## src/rtl/clkdiv_monitor_if.sv

```systemverilog
// Bundle between a divided-clock source and clkdiv_monitor.
//   div_in, clr_err      : stimulus toward the monitor
//   rise_pulse/fall_pulse: edge strobes from the monitor
//   period/period_valid  : last measured period and its update strobe
//   locked, err, err_count: lock status and fault reporting
interface clkdiv_monitor_if #(
    parameter int unsigned CNT_W = 8
);
    logic             div_in;
    logic             clr_err;
    logic             rise_pulse;
    logic             fall_pulse;
    logic [CNT_W-1:0] period;
    logic             period_valid;
    logic             locked;
    logic             err;
    logic [7:0]       err_count;

    modport master (
        output div_in, clr_err,
        input  rise_pulse, fall_pulse, period, period_valid, locked, err, err_count
    );

    modport slave (
        input  div_in, clr_err,
        output rise_pulse, fall_pulse, period, period_valid, locked, err, err_count
    );
endinterface

```

## src/rtl/clkdiv_monitor.sv

```systemverilog
// Samples a divided clock as data, strobes its edges, measures period and
// high/low phases, tracks lock and counts ratio/duty/stuck faults.
//   clk  : single clock, rising edge
//   rst_ : synchronous reset, active-high
//   mon  : slave side of clkdiv_monitor_if (see interface for signal list)
module clkdiv_monitor #(
    parameter int unsigned DIV_RATIO  = 4,
    parameter int unsigned CNT_W      = 8,
    parameter int unsigned LOCK_COUNT = 4
) (
    input logic             clk,
    input logic             rst_,
    clkdiv_monitor_if.slave mon
);
    localparam int unsigned GOOD_W = (LOCK_COUNT < 2) ? 1 : $clog2(LOCK_COUNT + 1);
    localparam logic [CNT_W-1:0]  HALF_C     = CNT_W'(DIV_RATIO / 2);
    localparam logic [CNT_W-1:0]  FULL_C     = CNT_W'(DIV_RATIO);
    localparam logic [GOOD_W-1:0] LOCK_C     = GOOD_W'(LOCK_COUNT);
    localparam logic [GOOD_W-1:0] LOCK_M1_C  = GOOD_W'(LOCK_COUNT - 1);

    typedef enum logic [1:0] {
        S_IDLE,
        S_MEASURE,
        S_LOCKED
    } state_e;

    state_e            state_q, state_d;
    logic              d_q;
    logic [CNT_W-1:0]  hi_q, hi_d, lo_q, lo_d;
    logic [GOOD_W-1:0] good_q, good_d;
    logic [CNT_W-1:0]  period_q, period_d;
    logic              pv_q, pv_d;
    logic              rise_q, rise_d;
    logic              fall_q, fall_d;
    logic              locked_q, locked_d;
    logic              err_q, err_d;
    logic [7:0]        errc_q, errc_d;

    logic              err_event;
    logic [CNT_W-1:0]  hi_inc, lo_inc;

    // State and output registers
    always_ff @(posedge clk) begin
        if (rst_) begin
            state_q  <= S_IDLE;
            d_q      <= 1'b1;   // a level already high at release is not a rise
            hi_q     <= '0;
            lo_q     <= '0;
            good_q   <= '0;
            period_q <= '0;
            pv_q     <= 1'b0;
            rise_q   <= 1'b0;
            fall_q   <= 1'b0;
            locked_q <= 1'b0;
            err_q    <= 1'b0;
            errc_q   <= '0;
        end else begin
            state_q  <= state_d;
            d_q      <= mon.div_in;
            hi_q     <= hi_d;
            lo_q     <= lo_d;
            good_q   <= good_d;
            period_q <= period_d;
            pv_q     <= pv_d;
            rise_q   <= rise_d;
            fall_q   <= fall_d;
            locked_q <= locked_d;
            err_q    <= err_d;
            errc_q   <= errc_d;
        end
    end

    // Measurement, lock tracking and fault accounting
    always_comb begin
        state_d   = state_q;
        hi_d      = hi_q;
        lo_d      = lo_q;
        good_d    = good_q;
        period_d  = period_q;
        pv_d      = 1'b0;
        locked_d  = locked_q;
        err_event = 1'b0;
        rise_d    = mon.div_in & ~d_q;
        fall_d    = ~mon.div_in & d_q;
        hi_inc    = hi_q + CNT_W'(1);
        lo_inc    = lo_q + CNT_W'(1);

        case (state_q)
            S_IDLE: begin
                if (rise_d) begin
                    hi_d    = CNT_W'(1);
                    lo_d    = '0;
                    state_d = S_MEASURE;
                end
            end
            S_MEASURE, S_LOCKED: begin
                if (rise_d) begin
                    period_d = hi_q + lo_q;
                    pv_d     = 1'b1;
                    hi_d     = CNT_W'(1);
                    lo_d     = '0;
                    if (hi_q == HALF_C && lo_q == HALF_C) begin
                        // good_cnt stays saturated once locked
                        if (state_q == S_MEASURE) begin
                            if (good_q == LOCK_M1_C) begin
                                good_d   = LOCK_C;
                                state_d  = S_LOCKED;
                                locked_d = 1'b1;
                            end else begin
                                good_d = good_q + GOOD_W'(1);
                            end
                        end
                    end else begin
                        err_event = 1'b1;
                        good_d    = '0;
                        locked_d  = 1'b0;
                        state_d   = S_MEASURE;
                    end
                end else if ((mon.div_in && hi_inc == FULL_C) ||
                             (!mon.div_in && lo_inc == FULL_C)) begin
                    // Phase twice its expected length: treat as stuck
                    err_event = 1'b1;
                    state_d   = S_IDLE;
                    hi_d      = '0;
                    lo_d      = '0;
                    good_d    = '0;
                    locked_d  = 1'b0;
                end else if (mon.div_in) begin
                    hi_d = hi_inc;
                end else begin
                    lo_d = lo_inc;
                end
            end
            default: state_d = S_IDLE;
        endcase

        // Clear first so a coincident error leaves err=1, err_count=1
        err_d  = err_q;
        errc_d = errc_q;
        if (mon.clr_err) begin
            err_d  = 1'b0;
            errc_d = '0;
        end
        if (err_event) begin
            err_d = 1'b1;
            if (errc_d != 8'hFF) begin
                errc_d = errc_d + 8'd1;
            end
        end
    end

    assign mon.rise_pulse   = rise_q;
    assign mon.fall_pulse   = fall_q;
    assign mon.period       = period_q;
    assign mon.period_valid = pv_q;
    assign mon.locked       = locked_q;
    assign mon.err          = err_q;
    assign mon.err_count    = errc_q;
endmodule
```

## src/flat_wrapper.sv

```systemverilog
// flat-port wrapper written by rule: the top's interface ports become plain ports
module clkdiv_monitor_flat 
#(
    parameter int unsigned DIV_RATIO  = 4,
    parameter int unsigned CNT_W      = 8,
    parameter int unsigned LOCK_COUNT = 4
)
  (clk, rst_, mon_div_in, mon_clr_err, mon_rise_pulse, mon_fall_pulse, mon_period, mon_period_valid, mon_locked, mon_err, mon_err_count);
  clkdiv_monitor_if #(.CNT_W(CNT_W)) mon_i ();
  input logic clk;
  input logic rst_;
  input wire logic [$bits(mon_i.div_in)-1:0] mon_div_in;
  input wire logic [$bits(mon_i.clr_err)-1:0] mon_clr_err;
  output wire logic [$bits(mon_i.rise_pulse)-1:0] mon_rise_pulse;
  output wire logic [$bits(mon_i.fall_pulse)-1:0] mon_fall_pulse;
  output wire logic [$bits(mon_i.period)-1:0] mon_period;
  output wire logic [$bits(mon_i.period_valid)-1:0] mon_period_valid;
  output wire logic [$bits(mon_i.locked)-1:0] mon_locked;
  output wire logic [$bits(mon_i.err)-1:0] mon_err;
  output wire logic [$bits(mon_i.err_count)-1:0] mon_err_count;
  assign mon_i.div_in = mon_div_in;
  assign mon_i.clr_err = mon_clr_err;
  assign mon_rise_pulse = mon_i.rise_pulse;
  assign mon_fall_pulse = mon_i.fall_pulse;
  assign mon_period = mon_i.period;
  assign mon_period_valid = mon_i.period_valid;
  assign mon_locked = mon_i.locked;
  assign mon_err = mon_i.err;
  assign mon_err_count = mon_i.err_count;
  clkdiv_monitor #(.DIV_RATIO(DIV_RATIO), .CNT_W(CNT_W), .LOCK_COUNT(LOCK_COUNT)) u_core (.clk(clk), .rst_(rst_), .mon(mon_i));
endmodule
```

## config.mk

```make
export PLATFORM = ihp-sg13g2
export DESIGN_NAME = clkdiv_monitor_flat
export DESIGN_NICKNAME = d
export VERILOG_FILES = /design/src/rtl/clkdiv_monitor_if.sv /design/src/rtl/clkdiv_monitor.sv /design/src/flat_wrapper.sv
export SDC_FILE = /design/constraint.sdc
export NUM_CORES = 1
export LEC_CHECK = 0
export BUFFER_PORTS_ARGS = -buffer_cell sg13g2_buf_2
export CAP_MARGIN = 5
export CORE_UTILIZATION = 50
export DETAILED_ROUTE_END_ITERATION = 8
export GPL_TIMING_DRIVEN = 0
export PLACE_DENSITY = 0.74
export SYNTH_ARGS = -nofsm -noshare
export SYNTH_HDL_FRONTEND = slang
export SYNTH_SLANG_ARGS = --single-unit
```

## constraint.sdc

```tcl
create_clock -name clk -period 1.6 [get_ports clk]
set_clock_uncertainty 0.05 [all_clocks]
set_input_delay 0 -clock clk [delete_from_list [all_inputs] [get_ports clk]]
set_output_delay 0 -clock clk [all_outputs]
set_load 0.1 [all_outputs]
```

== After elaboration in Yosys (flattened, before gate mapping) ==
Cells that the tools add are included.

* Input port bits: 4
* Logic and storage cells: 92
* Output and inout bits: 21
* Register bits: 43

* Add/subtract/negate cells: 5
* Bitwise logic cells: 5
* Equal/unequal tests: 16
* Reductions and logical operators: 17
* Multiplexer cells: 37

{| class="wikitable"
|+ Operators with widths
! operator !! number
|-
| 8-bit 2-to-1 mux || 11
|-
| 8-bit case mux with 2 select lines || 2
|-
| 8-bit by 1-bit adder with 8-bit output, second input constant || 3
|-
| 8-bit by 2-bit == test with 1-bit output, second input constant || 2
|-
| 8-bit by 3-bit == test with 1-bit output, second input constant || 2
|-
| 3-bit 2-to-1 mux || 5
|-
| 1-bit 2-to-1 mux || 12
|-
| 2-bit 2-to-1 mux || 6
|-
| 3-bit AND reduction || 3
|-
| 8-bit adder || 1
|-
| 4-bit by 2-bit inequality test with 1-bit output, second input constant || 2
|-
| 4-bit inequality test, second input constant || 2
|-
| 8-bit inequality test, second input constant || 1
|-
| 4-bit AND reduction || 2
|-
| 3-bit inequality test, second input constant || 2
|-
| 2-bit nonzero test || 3
|-
| 2-bit case mux with 2 select lines || 1
|-
| 2-bit OR reduction || 2
|-
| 3-bit by 1-bit adder with 3-bit output, second input constant || 1
|-
| 3-bit by 2-bit == test with 1-bit output, second input constant || 1
|-
| 1-bit logical AND || 3
|-
| 3-bit by 1-bit inequality test with 1-bit output, second input constant || 1
|-
| 1-bit inverter || 3
|-
| 1-bit bitwise AND || 2
|-
| other kinds (7) || 7
|}

== Longest topological paths before layout ==
Gate-level depths: netlist of the first run.

* Word-level depth: 8
* Depth in mapped cells: 8
* Mapped depth without buffers: 6

== Worst setup path after synthesis of the first run ==
No wires, ideal clock.

* Path type: reg-to-reg
* Start point: register u_core.errc_q[0] (netlist: u_core.mon.err_count[0])
* End point: register u_core.errc_q[0] (netlist: u_core.mon.err_count[0])
* Buffers on the path: 0
* Data required time: 1.428 ns
* Path slack: 0.029 ns
* Stages on the path, launching flop included: 7
* Period minus slack after synthesis: 1.571 ns
* Setup time: 0.122 ns
* Arrival: 1.399 ns
* Path through: dfrbpq_1 > nand3b_1 > nor3_2 > nand4_1 > nor2b_1 > mux2_1 > nor2_1

* Word-level cells in the longest chain between the ends: 4
* Elaborated cells between the ends (all ways): 5
* Classes of those cells: 1 x add/sub; 1 x eq/ne; 3 x mux

{| class="wikitable"
|+ RTL lines
! element !! line !! text
|-
| start, declared || clkdiv_monitor.sv:37 || <nowiki>logic [7:0] errc_q, errc_d;</nowiki>
|-
| start signal, assigned || clkdiv_monitor.sv:69 || <nowiki>errc_q <= errc_d;</nowiki>
|-
| 8-bit 2-to-1 mux (*) || clkdiv_monitor.sv:140 || <nowiki>if (mon.clr_err) begin</nowiki>
|-
| 8-bit by 1-bit adder with 8-bit output or 8-bit inequality test (tied branches) || clkdiv_monitor.sv:147, clkdiv_monitor.sv:146 ||
|-
| 8-bit 2-to-1 mux || clkdiv_monitor.sv:146 || <nowiki>if (errc_d != 8'hFF) begin</nowiki>
|-
| 8-bit 2-to-1 mux (*) || clkdiv_monitor.sv:144 || <nowiki>if (err_event) begin</nowiki>
|}

Mark *: on every way between the ends. The rest lies on a longest branch, timed or not.
A chain may end at the register's enable or synchronous reset.

== Worst setup path in the final report of the first run ==
* Start point: register u_core.hi_q[2]
* End point: register u_core.locked_q (netlist: u_core.mon.locked)

* Word-level cells in the longest chain between the ends: 6
* Elaborated cells between the ends (all ways): 12
* Classes of those cells: 1 x add/sub; 4 x eq/ne; 2 x mux; 5 x reduce/logical

{| class="wikitable"
|+ RTL lines
! element !! line !! text
|-
| start, declared || clkdiv_monitor.sv:29 || <nowiki>logic [CNT_W-1:0] hi_q, hi_d, lo_q, lo_d;</nowiki>
|-
| start signal, assigned || clkdiv_monitor.sv:60 || <nowiki>hi_q <= hi_d;</nowiki>
|-
| 8-bit by 1-bit adder with 8-bit output || clkdiv_monitor.sv:85 || <nowiki>hi_inc = hi_q + CNT_W'(1);</nowiki>
|-
| 8-bit by 3-bit == test with 1-bit output || clkdiv_monitor.sv:119 || <nowiki>end else if ((mon.div_in && hi_inc == FULL_C) ||</nowiki>
|-
| 1-bit logical AND || clkdiv_monitor.sv:119 ||
|-
| 1-bit logical OR || clkdiv_monitor.sv:119 ||
|-
| 2-bit nonzero test (no line) || n/a ||
|-
| 4-bit AND reduction (no line) || n/a ||
|-
| end signal, assigned || clkdiv_monitor.sv:67 || <nowiki>locked_q <= locked_d;</nowiki>
|-
| end, declared || clkdiv_monitor.sv:35 || <nowiki>logic locked_q, locked_d;</nowiki>
|}

Parallel ways exist; a longest one is shown, timed or not.

==> reports/qor.yml, run 1 <==
whs_ns: 0.0521
yosys_register_bits: 43
synthTopCellsByArea: "dfrbpq_1 40%, a21oi_1 5.2%, nor2_1 5.0%"
syn_area_mm2: 0.00527
grt_pass1_vias: 2912
slew_viol_final: 0
drtPass1Iterations: 5
crit_required_ns: 1.67
die-width_um: 138
multi_input_comb_area_mm2: 0.00280
rows: 26
tap_cells: 0
synth_area_leader_cell: "dfrbpq_1"
ys_warn_count: 1
setup-violations-final: 8
grt_use_metal2: 0.199
yosysSeqAreaShare: 0.400
grt_overflow: 0
violations: "negative setup slack"
remaining_drc_errors: 0
syn-mean-instance-area_um2: 14.6
period_share: 1.04
drv_fanout: 0
worst_ep_arrival_time_ns: 1.74
yosysUniqueCellTypes: 35
relSlewSlack: 0.890
die_area_mm2: 0.0189
vdd_drop_max_mv: 3.36
fp.dieH_um: 138
metal3_usage: 0.125
num_io_pins: 25
p_comb_frac: 0.050
routabilityCongestion: 0.463
port_buffers: 24
tightest_slew_ns: 0.275
fillers: 509
busiest_layer: "Metal2"
antenna_cells: 0
clockBufferDepth: 2
h-tree-depth: 3
cap_violations: 0
hold_viol_final: 0
cts_root_buf: "buf_4"
fmax_ghz: 0.599
switching_power_uw: 340
p_leak_uw: 0.248
routed_wl_um: 11600
worstSkewPairLatency_ns: 0.24
viasPerCell: 6.28
dp.cells: 449
final-seq-area_mm2: 0.00212
initial_utilization: 0.524
layout-drive-gt1-share: 0.183
power_frac_seq: 0.714
synth_top_area_share: 0.400
gr-usage-all-layers: 0.0799
dp_hpwl_um: 8090
period_needed_ns: 1.67
nets: 498
r2r_setup_slack_ns: -0.07
worstSetupPathType: "reg -> reg"
use_metal4: 0.00561
grt_antenna_before_repair: 0
synth.most_common_cell: "dfrbpq_1"
ant_nets: 0
grt_max_degree: 9
path_max_fanout: 8
cts_buffers: 9
ys.flop_type: "dfrbpq_1"
synthTopCellsByCount: "43 x dfrbpq_1, 36 x nor2_1, 30 x a21oi_1, 28 x nand2_1, 28 x o21ai_1"
setup_ws_ns: -0.0685
clk_pin_slew_ns: 0.05
rsz0062_at_grt: "true"
cts.sinks: 43
syn_inst: 360
syn2layout_area_growth_pct: 27.6
wl_per_cell_um: 23.3
status: "finished with violations"
startpoint_type: "flip-flop"
internal_power_uw: 1700
fin_cells: 497
vias: 3120
hold_class: "in -> reg"
core_mm2: 0.0100
p_sw_frac: 0.166
critPathCaptureType: "flip-flop"
grt_pass1_wl_um: 17700
dr.first_iter.drc_count: 271
p_clk_frac: 0.236
power_density_mw_per_mm2: 304
cts_tree: "built"
worst max-delay path, cell delays in order, from the launching register on:
cell	delay, ns
dfrbpq_2	0.20
buf_8	0.08
buf_16	0.07
and4_1	0.20
nand4_1	0.23
buf_1	0.14
a21oi_2	0.16
nor2_1	0.08
a22oi_1	0.18
a21o_1	0.15
worst paths after layout:
check | start | to | depth (start not counted)
setup / recovery | u_core.hi_q[2]$_SDFFE_PP0P_ | u_core.mon.locked$_SDFFE_PP0P_ | 9
hold / removal | mon_div_in | u_core.state_q[0]$_SDFFE_PP0P_ | 4
setup reg to reg | u_core.hi_q[2]$_SDFFE_PP0P_ | u_core.mon.locked$_SDFFE_PP0P_ | 9
hold reg to reg | u_core.mon.period[2]$_SDFFE_PP0P_ | u_core.mon.period[2]$_SDFFE_PP0P_ | 2
cells in the final DEF, fill, tap and decap left out, types with 6 or more instances in the layout:
| cell type | count |
|---|---|
| a21oi_1 | 30 |
| dfrbpq_1 | 35 |
| nand2_1 | 28 |
| nor4_1 | 6 |
| nand2b_1 | 14 |
| buf_8 | 10 |
| tiehi | 43 |
| and3_1 | 8 |
| nand4_1 | 13 |
| nor3_1 | 15 |
| xnor2_1 | 9 |
| a22oi_1 | 7 |
| nor2_1 | 34 |
| nor2b_1 | 11 |
| buf_4 | 16 |
| a221oi_1 | 7 |
| dfrbpq_2 | 8 |
| inv_1 | 18 |
| buf_1 | 45 |
| nand3_1 | 16 |
| o21ai_1 | 28 |
| nand3b_1 | 7 |
| buf_2 | 37 |
| and2_1 | 7 |
state kept, by name, summed over array words and instances (netlist names):
signal,flops
u_core.mon.rise_pulse,1
u_core.mon.err,1
u_core.mon.fall_pulse,1
u_core.mon.period,8
u_core.good_q,3
u_core.mon.period_valid,1
u_core.hi_q,8
u_core.d_q,1
u_core.lo_q,8
u_core.state_q,2
u_core.mon.err_count,8
u_core.mon.locked,1
logic make-up (layout without fill, tap and decap cells):
| kind of cell | Yosys count | after routing | share of synthesized area |
|---|---|---|---|
| and+or+nand+nor | 183 | 183 | 0.327 |
| AOI/OAI and AO/OA | 78 | 78 | 0.148 |
| DFF | 43 | 43 | 0.400 |
| buffers and inverters | 38 | 133 | 0.0740 |
| xor gates and xnor gates | 14 | 14 | 0.0386 |
| muxes | 3 | 3 | 0.0103 |
| other | 1 | 43 | 0.00138 |
cell type report:
type                    instances  area share
clock buffers                   9      0.0194
tie cells                      43      0.0464
flip-flops and latches         43       0.316
clock inverters                 5     0.00405
plain buffers                  21      0.0348
inverters                      13      0.0105
repair buffers                 85       0.152
multi-input cells             278       0.417
metrics by stage:
step / setup TNS [ns] / utilization / area, um2 / total power [uW] / setup WS (ns)
2_1_floorplan: 0 / - / 5570 / 1540 / 0.0294
3_3_place_gp: 0 / 0.576 / 5790 / 1560 / 0.0651
3_5_place_dp: -4.36 / 0.593 / 5960 / 1570 / -0.254
4_1_cts: 0 / 0.629 / 6330 / 2040 / 0.00231
5_1_grt: -2.05 / 0.669 / 6720 / 2110 / -0.157
6_report: -0.215 / 0.669 / 6720 / 2040 / -0.0685
repair_timing:
item | 4_1_cts | 5_1_grt
endpoints found under the hold margin | 7 | 0
setup endpoints to repair | 31 | 36
pin swaps | 12 | 24
setup buffers | 16 | 20
hold buffers | 2 | 0
resized for setup | 18 | 45
metal layers:
| metal | up-vias | wire length (um) |
|---|---|---|
| Metal5 | - | 24 |
| Metal4 | 5 | 1040 |
| Metal3 | 182 | 4970 |
| Metal2 | 1400 | 5560 |
| Metal1 | 1533 | - |
power groups by stage:
stage	combinational (uW)	sequential [uW]	clock [uW]
floorplan	49.0	1490	0
global placement	80.7	1480	0
detailed placement	89.2	1480	0
CTS	94.6	1460	493
global route	112	1460	538
finish	101	1460	483
Note: power is estimated with default switching activity, not from simulation.
==> inputs of run 2 (changes only) <==
--- a/config.mk
+++ b/config.mk
@@ -7,6 +7,7 @@
 export LEC_CHECK = 0
 export BUFFER_PORTS_ARGS = -buffer_cell sg13g2_buf_2
 export CAP_MARGIN = 5
+export CORE_MARGIN = 20
 export CORE_UTILIZATION = 50
 export DETAILED_ROUTE_END_ITERATION = 8
 export GPL_TIMING_DRIVEN = 0
==> run 2 against run 1 <==
The flow now finishes without violations. Final cell count grew 1.2%. Clock power shrank 2%. Core utilization shrank 0.61 points. Flip-flop and latch count is the same. Via count shrank 2.8%. Setup slack gained 0.11 ns. Critical path depth grew 1. Sequential power is essentially flat. Wire length shrank 3.2%. Count of clock-buffer cells in the layout is the same. Largest cell class unchanged. Highest routed layer unchanged.
==> reports/qor.yml, run 2 (synthesis gave the netlist of run 1 again) <==
port_buffers: 24
crit_top_cell: "buf_2"
die-width_um: 143
initial_utilization: 0.524
final_core_util: 0.663
startpoint_type: "flip-flop"
worstSetupPathType: "reg -> reg"
grt_max_degree: 9
tap_cells: 0
drtPass1Iterations: 4
hold_class: "in -> reg"
grt_overflow: 0
crit_required_ns: 1.66
syn2layout_area_growth_pct: 26.4
power_frac_seq: 0.718
vdd_drop_max_mv: 3.50
finalPower_uw: 2030
relSlewSlack: 0.888
crit_chain: "buf_2 -> buf_4 -> and2_1 -> and3_1 -> buf_2 -> o21ai_1 -> buf_1 -> nand4_1 -> or4_1 -> nand3_1"
clk_pin_slew_ns: 0.05
p_clk_frac: 0.232
routabilityCongestion: 0.468
worstSkewPairLatency_ns: 0.23
hold_viol_final: 0
cts_root_buf: "buf_4"
cts.sinks: 43
tightest_slew_ns: 0.282
p_leak_uw: 0.251
grt_pass1_wl_um: 17400
setup_ws_ns: 0.0390
status: "completed"
path_buf_inv: 4
nets: 504
internal_power_uw: 1700
gr-usage-all-layers: 0.0758
rsz0062_at_grt: "true"
dp_hpwl_um: 8130
grt_antenna_before_repair: 0
routed_wl_um: 11200
grt_pass1_vias: 2909
power_density_mw_per_mm2: 305
period_needed_ns: 1.56
dp.cells: 449
viasPerCell: 6.03
dp_slack_ns: -0.253
dr.first_iter.drc_count: 269
crit_family: "simple AND/OR/NAND/NOR gates"
setup-violations-final: 0
die_area_mm2: 0.0204
remaining_drc_errors: 0
core_mm2: 0.0100
wl_per_cell_um: 22.3
rows: 26
p_comb_frac: 0.050
cts_tree: "built"
layout-drive-gt1-share: 0.179
fmax_ghz: 0.641
fin_cells: 503
final-seq-area_mm2: 0.00212
switching_power_uw: 329
cts_buffers: 9
slowest_delay_ns: 0.20
p_sw_frac: 0.162
final_common_cell: "buf_1"
drv_fanout: 0
antenna_cells: 0
slew_viol_final: 0
critPathCaptureType: "flip-flop"
clockBufferDepth: 2
fillers: 504
h-tree-depth: 3
period_share: 0.976
worst_ep_arrival_time_ns: 1.62
critPathSlowestCell: "o21ai_1"
path_max_fanout: 8
multi_input_comb_area_mm2: 0.00280
num_io_pins: 25
cap_violations: 0
ant_nets: 0
vias: 3033
layout_common_cells: "50 x buf_1, 43 x tiehi, 42 x buf_2"
fp.dieH_um: 143
## run 2: cell count changes in the layout (fill, tap and decap cells not counted), moves of 2 or more
cell,delta
buf_1,+5
buf_2,+5
buf_16,-3
buf_4,-2
## run 2: layer usage
layer / routed length, um / up-vias / track usage
Metal1: - / 1542 / -
Metal2: 5660 / 1362 / 0.192
Metal3: 4750 / 123 / 0.119
Metal4: 755 / 6 / 0.000466
Metal5: 66 / - / 0
## run 2: timing repair
item | 4_1_cts | 5_1_grt
cloned | 0 | 0
setup buffers | 23 | 20
endpoints found under the hold margin | 5 | 0
pin swaps | 15 | 22
gates resized for setup | 16 | 38
setup endpoints to repair | 32 | 33
hold buffers | 2 | 0
## run 2: area by class of cell
cell class / instances / share of cell area
Sequential cell: 43 / 0.318
Buffer: 21 / 0.0362
Clock buffer: 9 / 0.0196
Clock inverter: 5 / 0.00409
Tie cell: 43 / 0.0469
Multi-Input combinational cell: 278 / 0.421
Timing Repair Buffer: 91 / 0.144
Inverter: 13 / 0.0106
## run 2: power groups by stage
stage | Clock (uW) | Combinational (uW) | Sequential [uW]
final | 471 | 102 | 1460
after global routing | 537 | 111 | 1460
after CTS | 489 | 94.1 | 1460
after detailed placement | 0 | 88.0 | 1480
after global placement | 0 | 80.8 | 1480
after floorplan | 0 | 49.0 | 1490
## run 2: tightest hold or removal path, stage by stage
cell and delay (ns):
buf_2 0.06, nor2b_1 0.11, nand3_1 0.06, a21oi_1 0.06
## run 2: stage by stage
| stage | instance area, um2 | TNS, ns | hold WS (ns) |
|---|---|---|---|
| after floorplan | 5570 | 0 | 0.0853 |
| after global routing | 6660 | -0.267 | 0.0313 |
| after global placement | 5790 | 0 | 0.220 |
| after CTS | 6370 | 0 | 0.0263 |
| after detailed placement | 5960 | -4.30 | 0.224 |
| final | 6660 | 0 | 0.0415 |
## run 2: path summary, 6_finish.rpt
| kind | from | end | slack [ns] | depth (start not counted) |
|---|---|---|---|---|
| worst min register to register | u_core.d_q$_SDFF_PP1_ | u_core.mon.fall_pulse$_SDFF_PP0_ | 0.25 | 2 |
| worst max-delay path | u_core.lo_q[1]$_SDFFE_PP0P_ | u_core.lo_q[7]$_SDFFE_PP0P_ | 0.04 | 10 |
| worst min-delay path | mon_div_in | u_core.state_q[0]$_SDFFE_PP0P_ | 0.04 | 4 |
| worst max register to register | u_core.lo_q[1]$_SDFFE_PP0P_ | u_core.lo_q[7]$_SDFFE_PP0P_ | 0.04 | 10 |
==> inputs of run 3 (changes only) <==
--- a/config.mk
+++ b/config.mk
@@ -11,6 +11,7 @@
 export CORE_UTILIZATION = 50
 export DETAILED_ROUTE_END_ITERATION = 8
 export GPL_TIMING_DRIVEN = 0
+export HOLD_SLACK_MARGIN = 0.03
 export PLACE_DENSITY = 0.74
 export SYNTH_ARGS = -nofsm -noshare
 export SYNTH_HDL_FRONTEND = slang
==> constraint.sdc (replaced) <==
create_clock -name clk -period 1.6 [get_ports clk]
set_clock_uncertainty 0.05 [all_clocks]
set_input_delay 0 -clock clk [delete_from_list [all_inputs] [get_ports clk]]
set_output_delay 0 -clock clk [all_outputs]
set_load 0.005 [all_outputs]
==> run 3 against run 2 <==
Clock power about the same. Sequential power about the same. Fmax shrank 1.1%. Die area unchanged. Critical path depth grew 1.
==> reports/qor.yml, run 3 (synthesis gave the netlist of run 1 again) <==
status: "completed"
routed_wl_um: 11200
layout-drive-gt1-share: 0.185
worstSkewPairLatency_ns: 0.23
fp.dieH_um: 143
clockBufferDepth: 2
rsz0062_at_grt: "true"
worstSetupPathType: "reg -> reg"
remaining_drc_errors: 0
power_density_mw_per_mm2: 302
syn2layout_area_growth_pct: 27.3
cts_buffers: 9
routabilityCongestion: 0.468
core_mm2: 0.0100
period_needed_ns: 1.58
num_io_pins: 25
hold_class: "reg -> reg"
fmax_ghz: 0.633
p_leak_uw: 0.250
vias: 3025
viasPerCell: 6.00
place_area_mm2: 0.00596
drv_fanout: 0
drtPass1Iterations: 4
final_core_util: 0.668
antenna_cells: 0
startpoint_type: "flip-flop"
setup-violations-final: 0
rows: 26
dr.first_iter.drc_count: 311
crit_chain: "buf_16 -> nor4_2 -> buf_1 -> and4_1 -> nand2b_1 -> buf_4 -> buf_4 -> nor3_2 -> buf_8 -> a221oi_1 -> nor2_1"
cap_violations: 0
vdd_drop_max_mv: 3.47
die_area_mm2: 0.0204
finalInstanceArea_mm2: 0.00671
grt_max_degree: 9
slowest_delay_ns: 0.21
dp_hpwl_um: 8130
wl_per_cell_um: 22.3
gr-usage-all-layers: 0.0758
die-width_um: 143
cts.sinks: 43
route.metal4.wl_um: 822
crit_required_ns: 1.67
nets: 505
h-tree-depth: 3
grt_overflow: 0
initial_utilization: 0.524
layout_common_cells: "49 x buf_1, 43 x buf_2, 43 x tiehi"
path_max_fanout: 8
drt-metal2-wl_um: 5590
period_share: 0.987
ant_nets: 0
final_common_cell: "buf_1"
grt_antenna_before_repair: 0
crit_top_cell: "buf_4"
critPathCaptureType: "flip-flop"
hold_viol_final: 0
relSlewSlack: 0.894
path_buf_inv: 5
grt_pass1_wl_um: 17400
tightest_slew_ns: 0.267
slew_viol_final: 0
cts_root_buf: "buf_4"
wl_metal3_um: 4780
crit_family: "simple AND/OR/NAND/NOR gates"
clk_pin_slew_ns: 0.05
tap_cells: 0
grt_pass1_vias: 2910
worst_ep_arrival_time_ns: 1.65
critPathSlowestCell: "dfrbpq_2"
cts_tree: "built"
port_buffers: 24
run 3: cell count changes in the layout (fill, tap and decap cells not counted):
| cell | change |
|---|---|
| buf_1 | -1 |
| buf_16 | +1 |
| buf_2 | +1 |
| buf_8 | -1 |
| dlygate4sd3_1 | +1 |
| nand2b_1 | -1 |
| nand2b_2 | +1 |
| nor2_1 | -1 |
| nor2_2 | +1 |
run 3: metal layers:
layer,share of wire,GRT usage
Metal2,0.50,0.192
Metal5,0.0023,0
Metal4,0.073,0.000466
Metal3,0.43,0.119
run 3: stage by stage:
step	total power, uW	setup TNS, ns	cells	hold slack, ns	setup slack [ns]
after floorplan	1530	0	402	0.0853	0.243
after global placement	1550	0	426	0.174	0.0634
after detailed placement	1560	-4.30	449	0.176	-0.253
after CTS	2030	0	489	0.252	0.00153
after global routing	2100	-0.266	504	0.273	-0.0632
final	2030	0	504	0.248	0.0209
run 3: layout make-up:
cell class	instances	area, um2
clock inverter	5	27.2
fill	501	3340
clock buffer	9	131
buffer	21	241
timing repair buffer	92	998
inverter	13	70.8
sequential	43	2120
tie	43	312
multi-input combinational	278	2810
run 3: tightest hold or removal path, stage by stage (launching register included):
cell and delay (ns):
dfrbpq_1 0.20, inv_1 0.04, nor2_1 0.04
run 3: path summary, 6_finish.rpt:
path                            slack [ns]  depth (start not counted)                         from                                to
worst max-delay path                  0.02                         11  u_core.lo_q[4]$_SDFFE_PP0P_       u_core.hi_q[3]$_SDFFE_PP0P_
worst min-delay path                  0.25                          2        u_core.d_q$_SDFF_PP1_  u_core.mon.fall_pulse$_SDFF_PP0_
worst max register to register        0.02                         11  u_core.lo_q[4]$_SDFFE_PP0P_       u_core.hi_q[3]$_SDFFE_PP0P_
worst min register to register        0.25                          2        u_core.d_q$_SDFF_PP1_  u_core.mon.fall_pulse$_SDFF_PP0_
run 3: repair_timing:
item                                    in CTS  in global routing
endpoints found under the setup margin      32                 35
pin swaps                                   15                 23
endpoints found under the hold margin       10                  0
setup buffers                               23                 20
gates resized for setup                     16                 42
hold buffers                                 3                  0
run 3: power by group:
| group | internal (uW) | switching (uW) |
|---|---|---|
| sequential | 1460 | 3.11 |
| combinational | 34.4 | 61.3 |
| clock | 216 | 256 |
| total | 1710 | 320 |
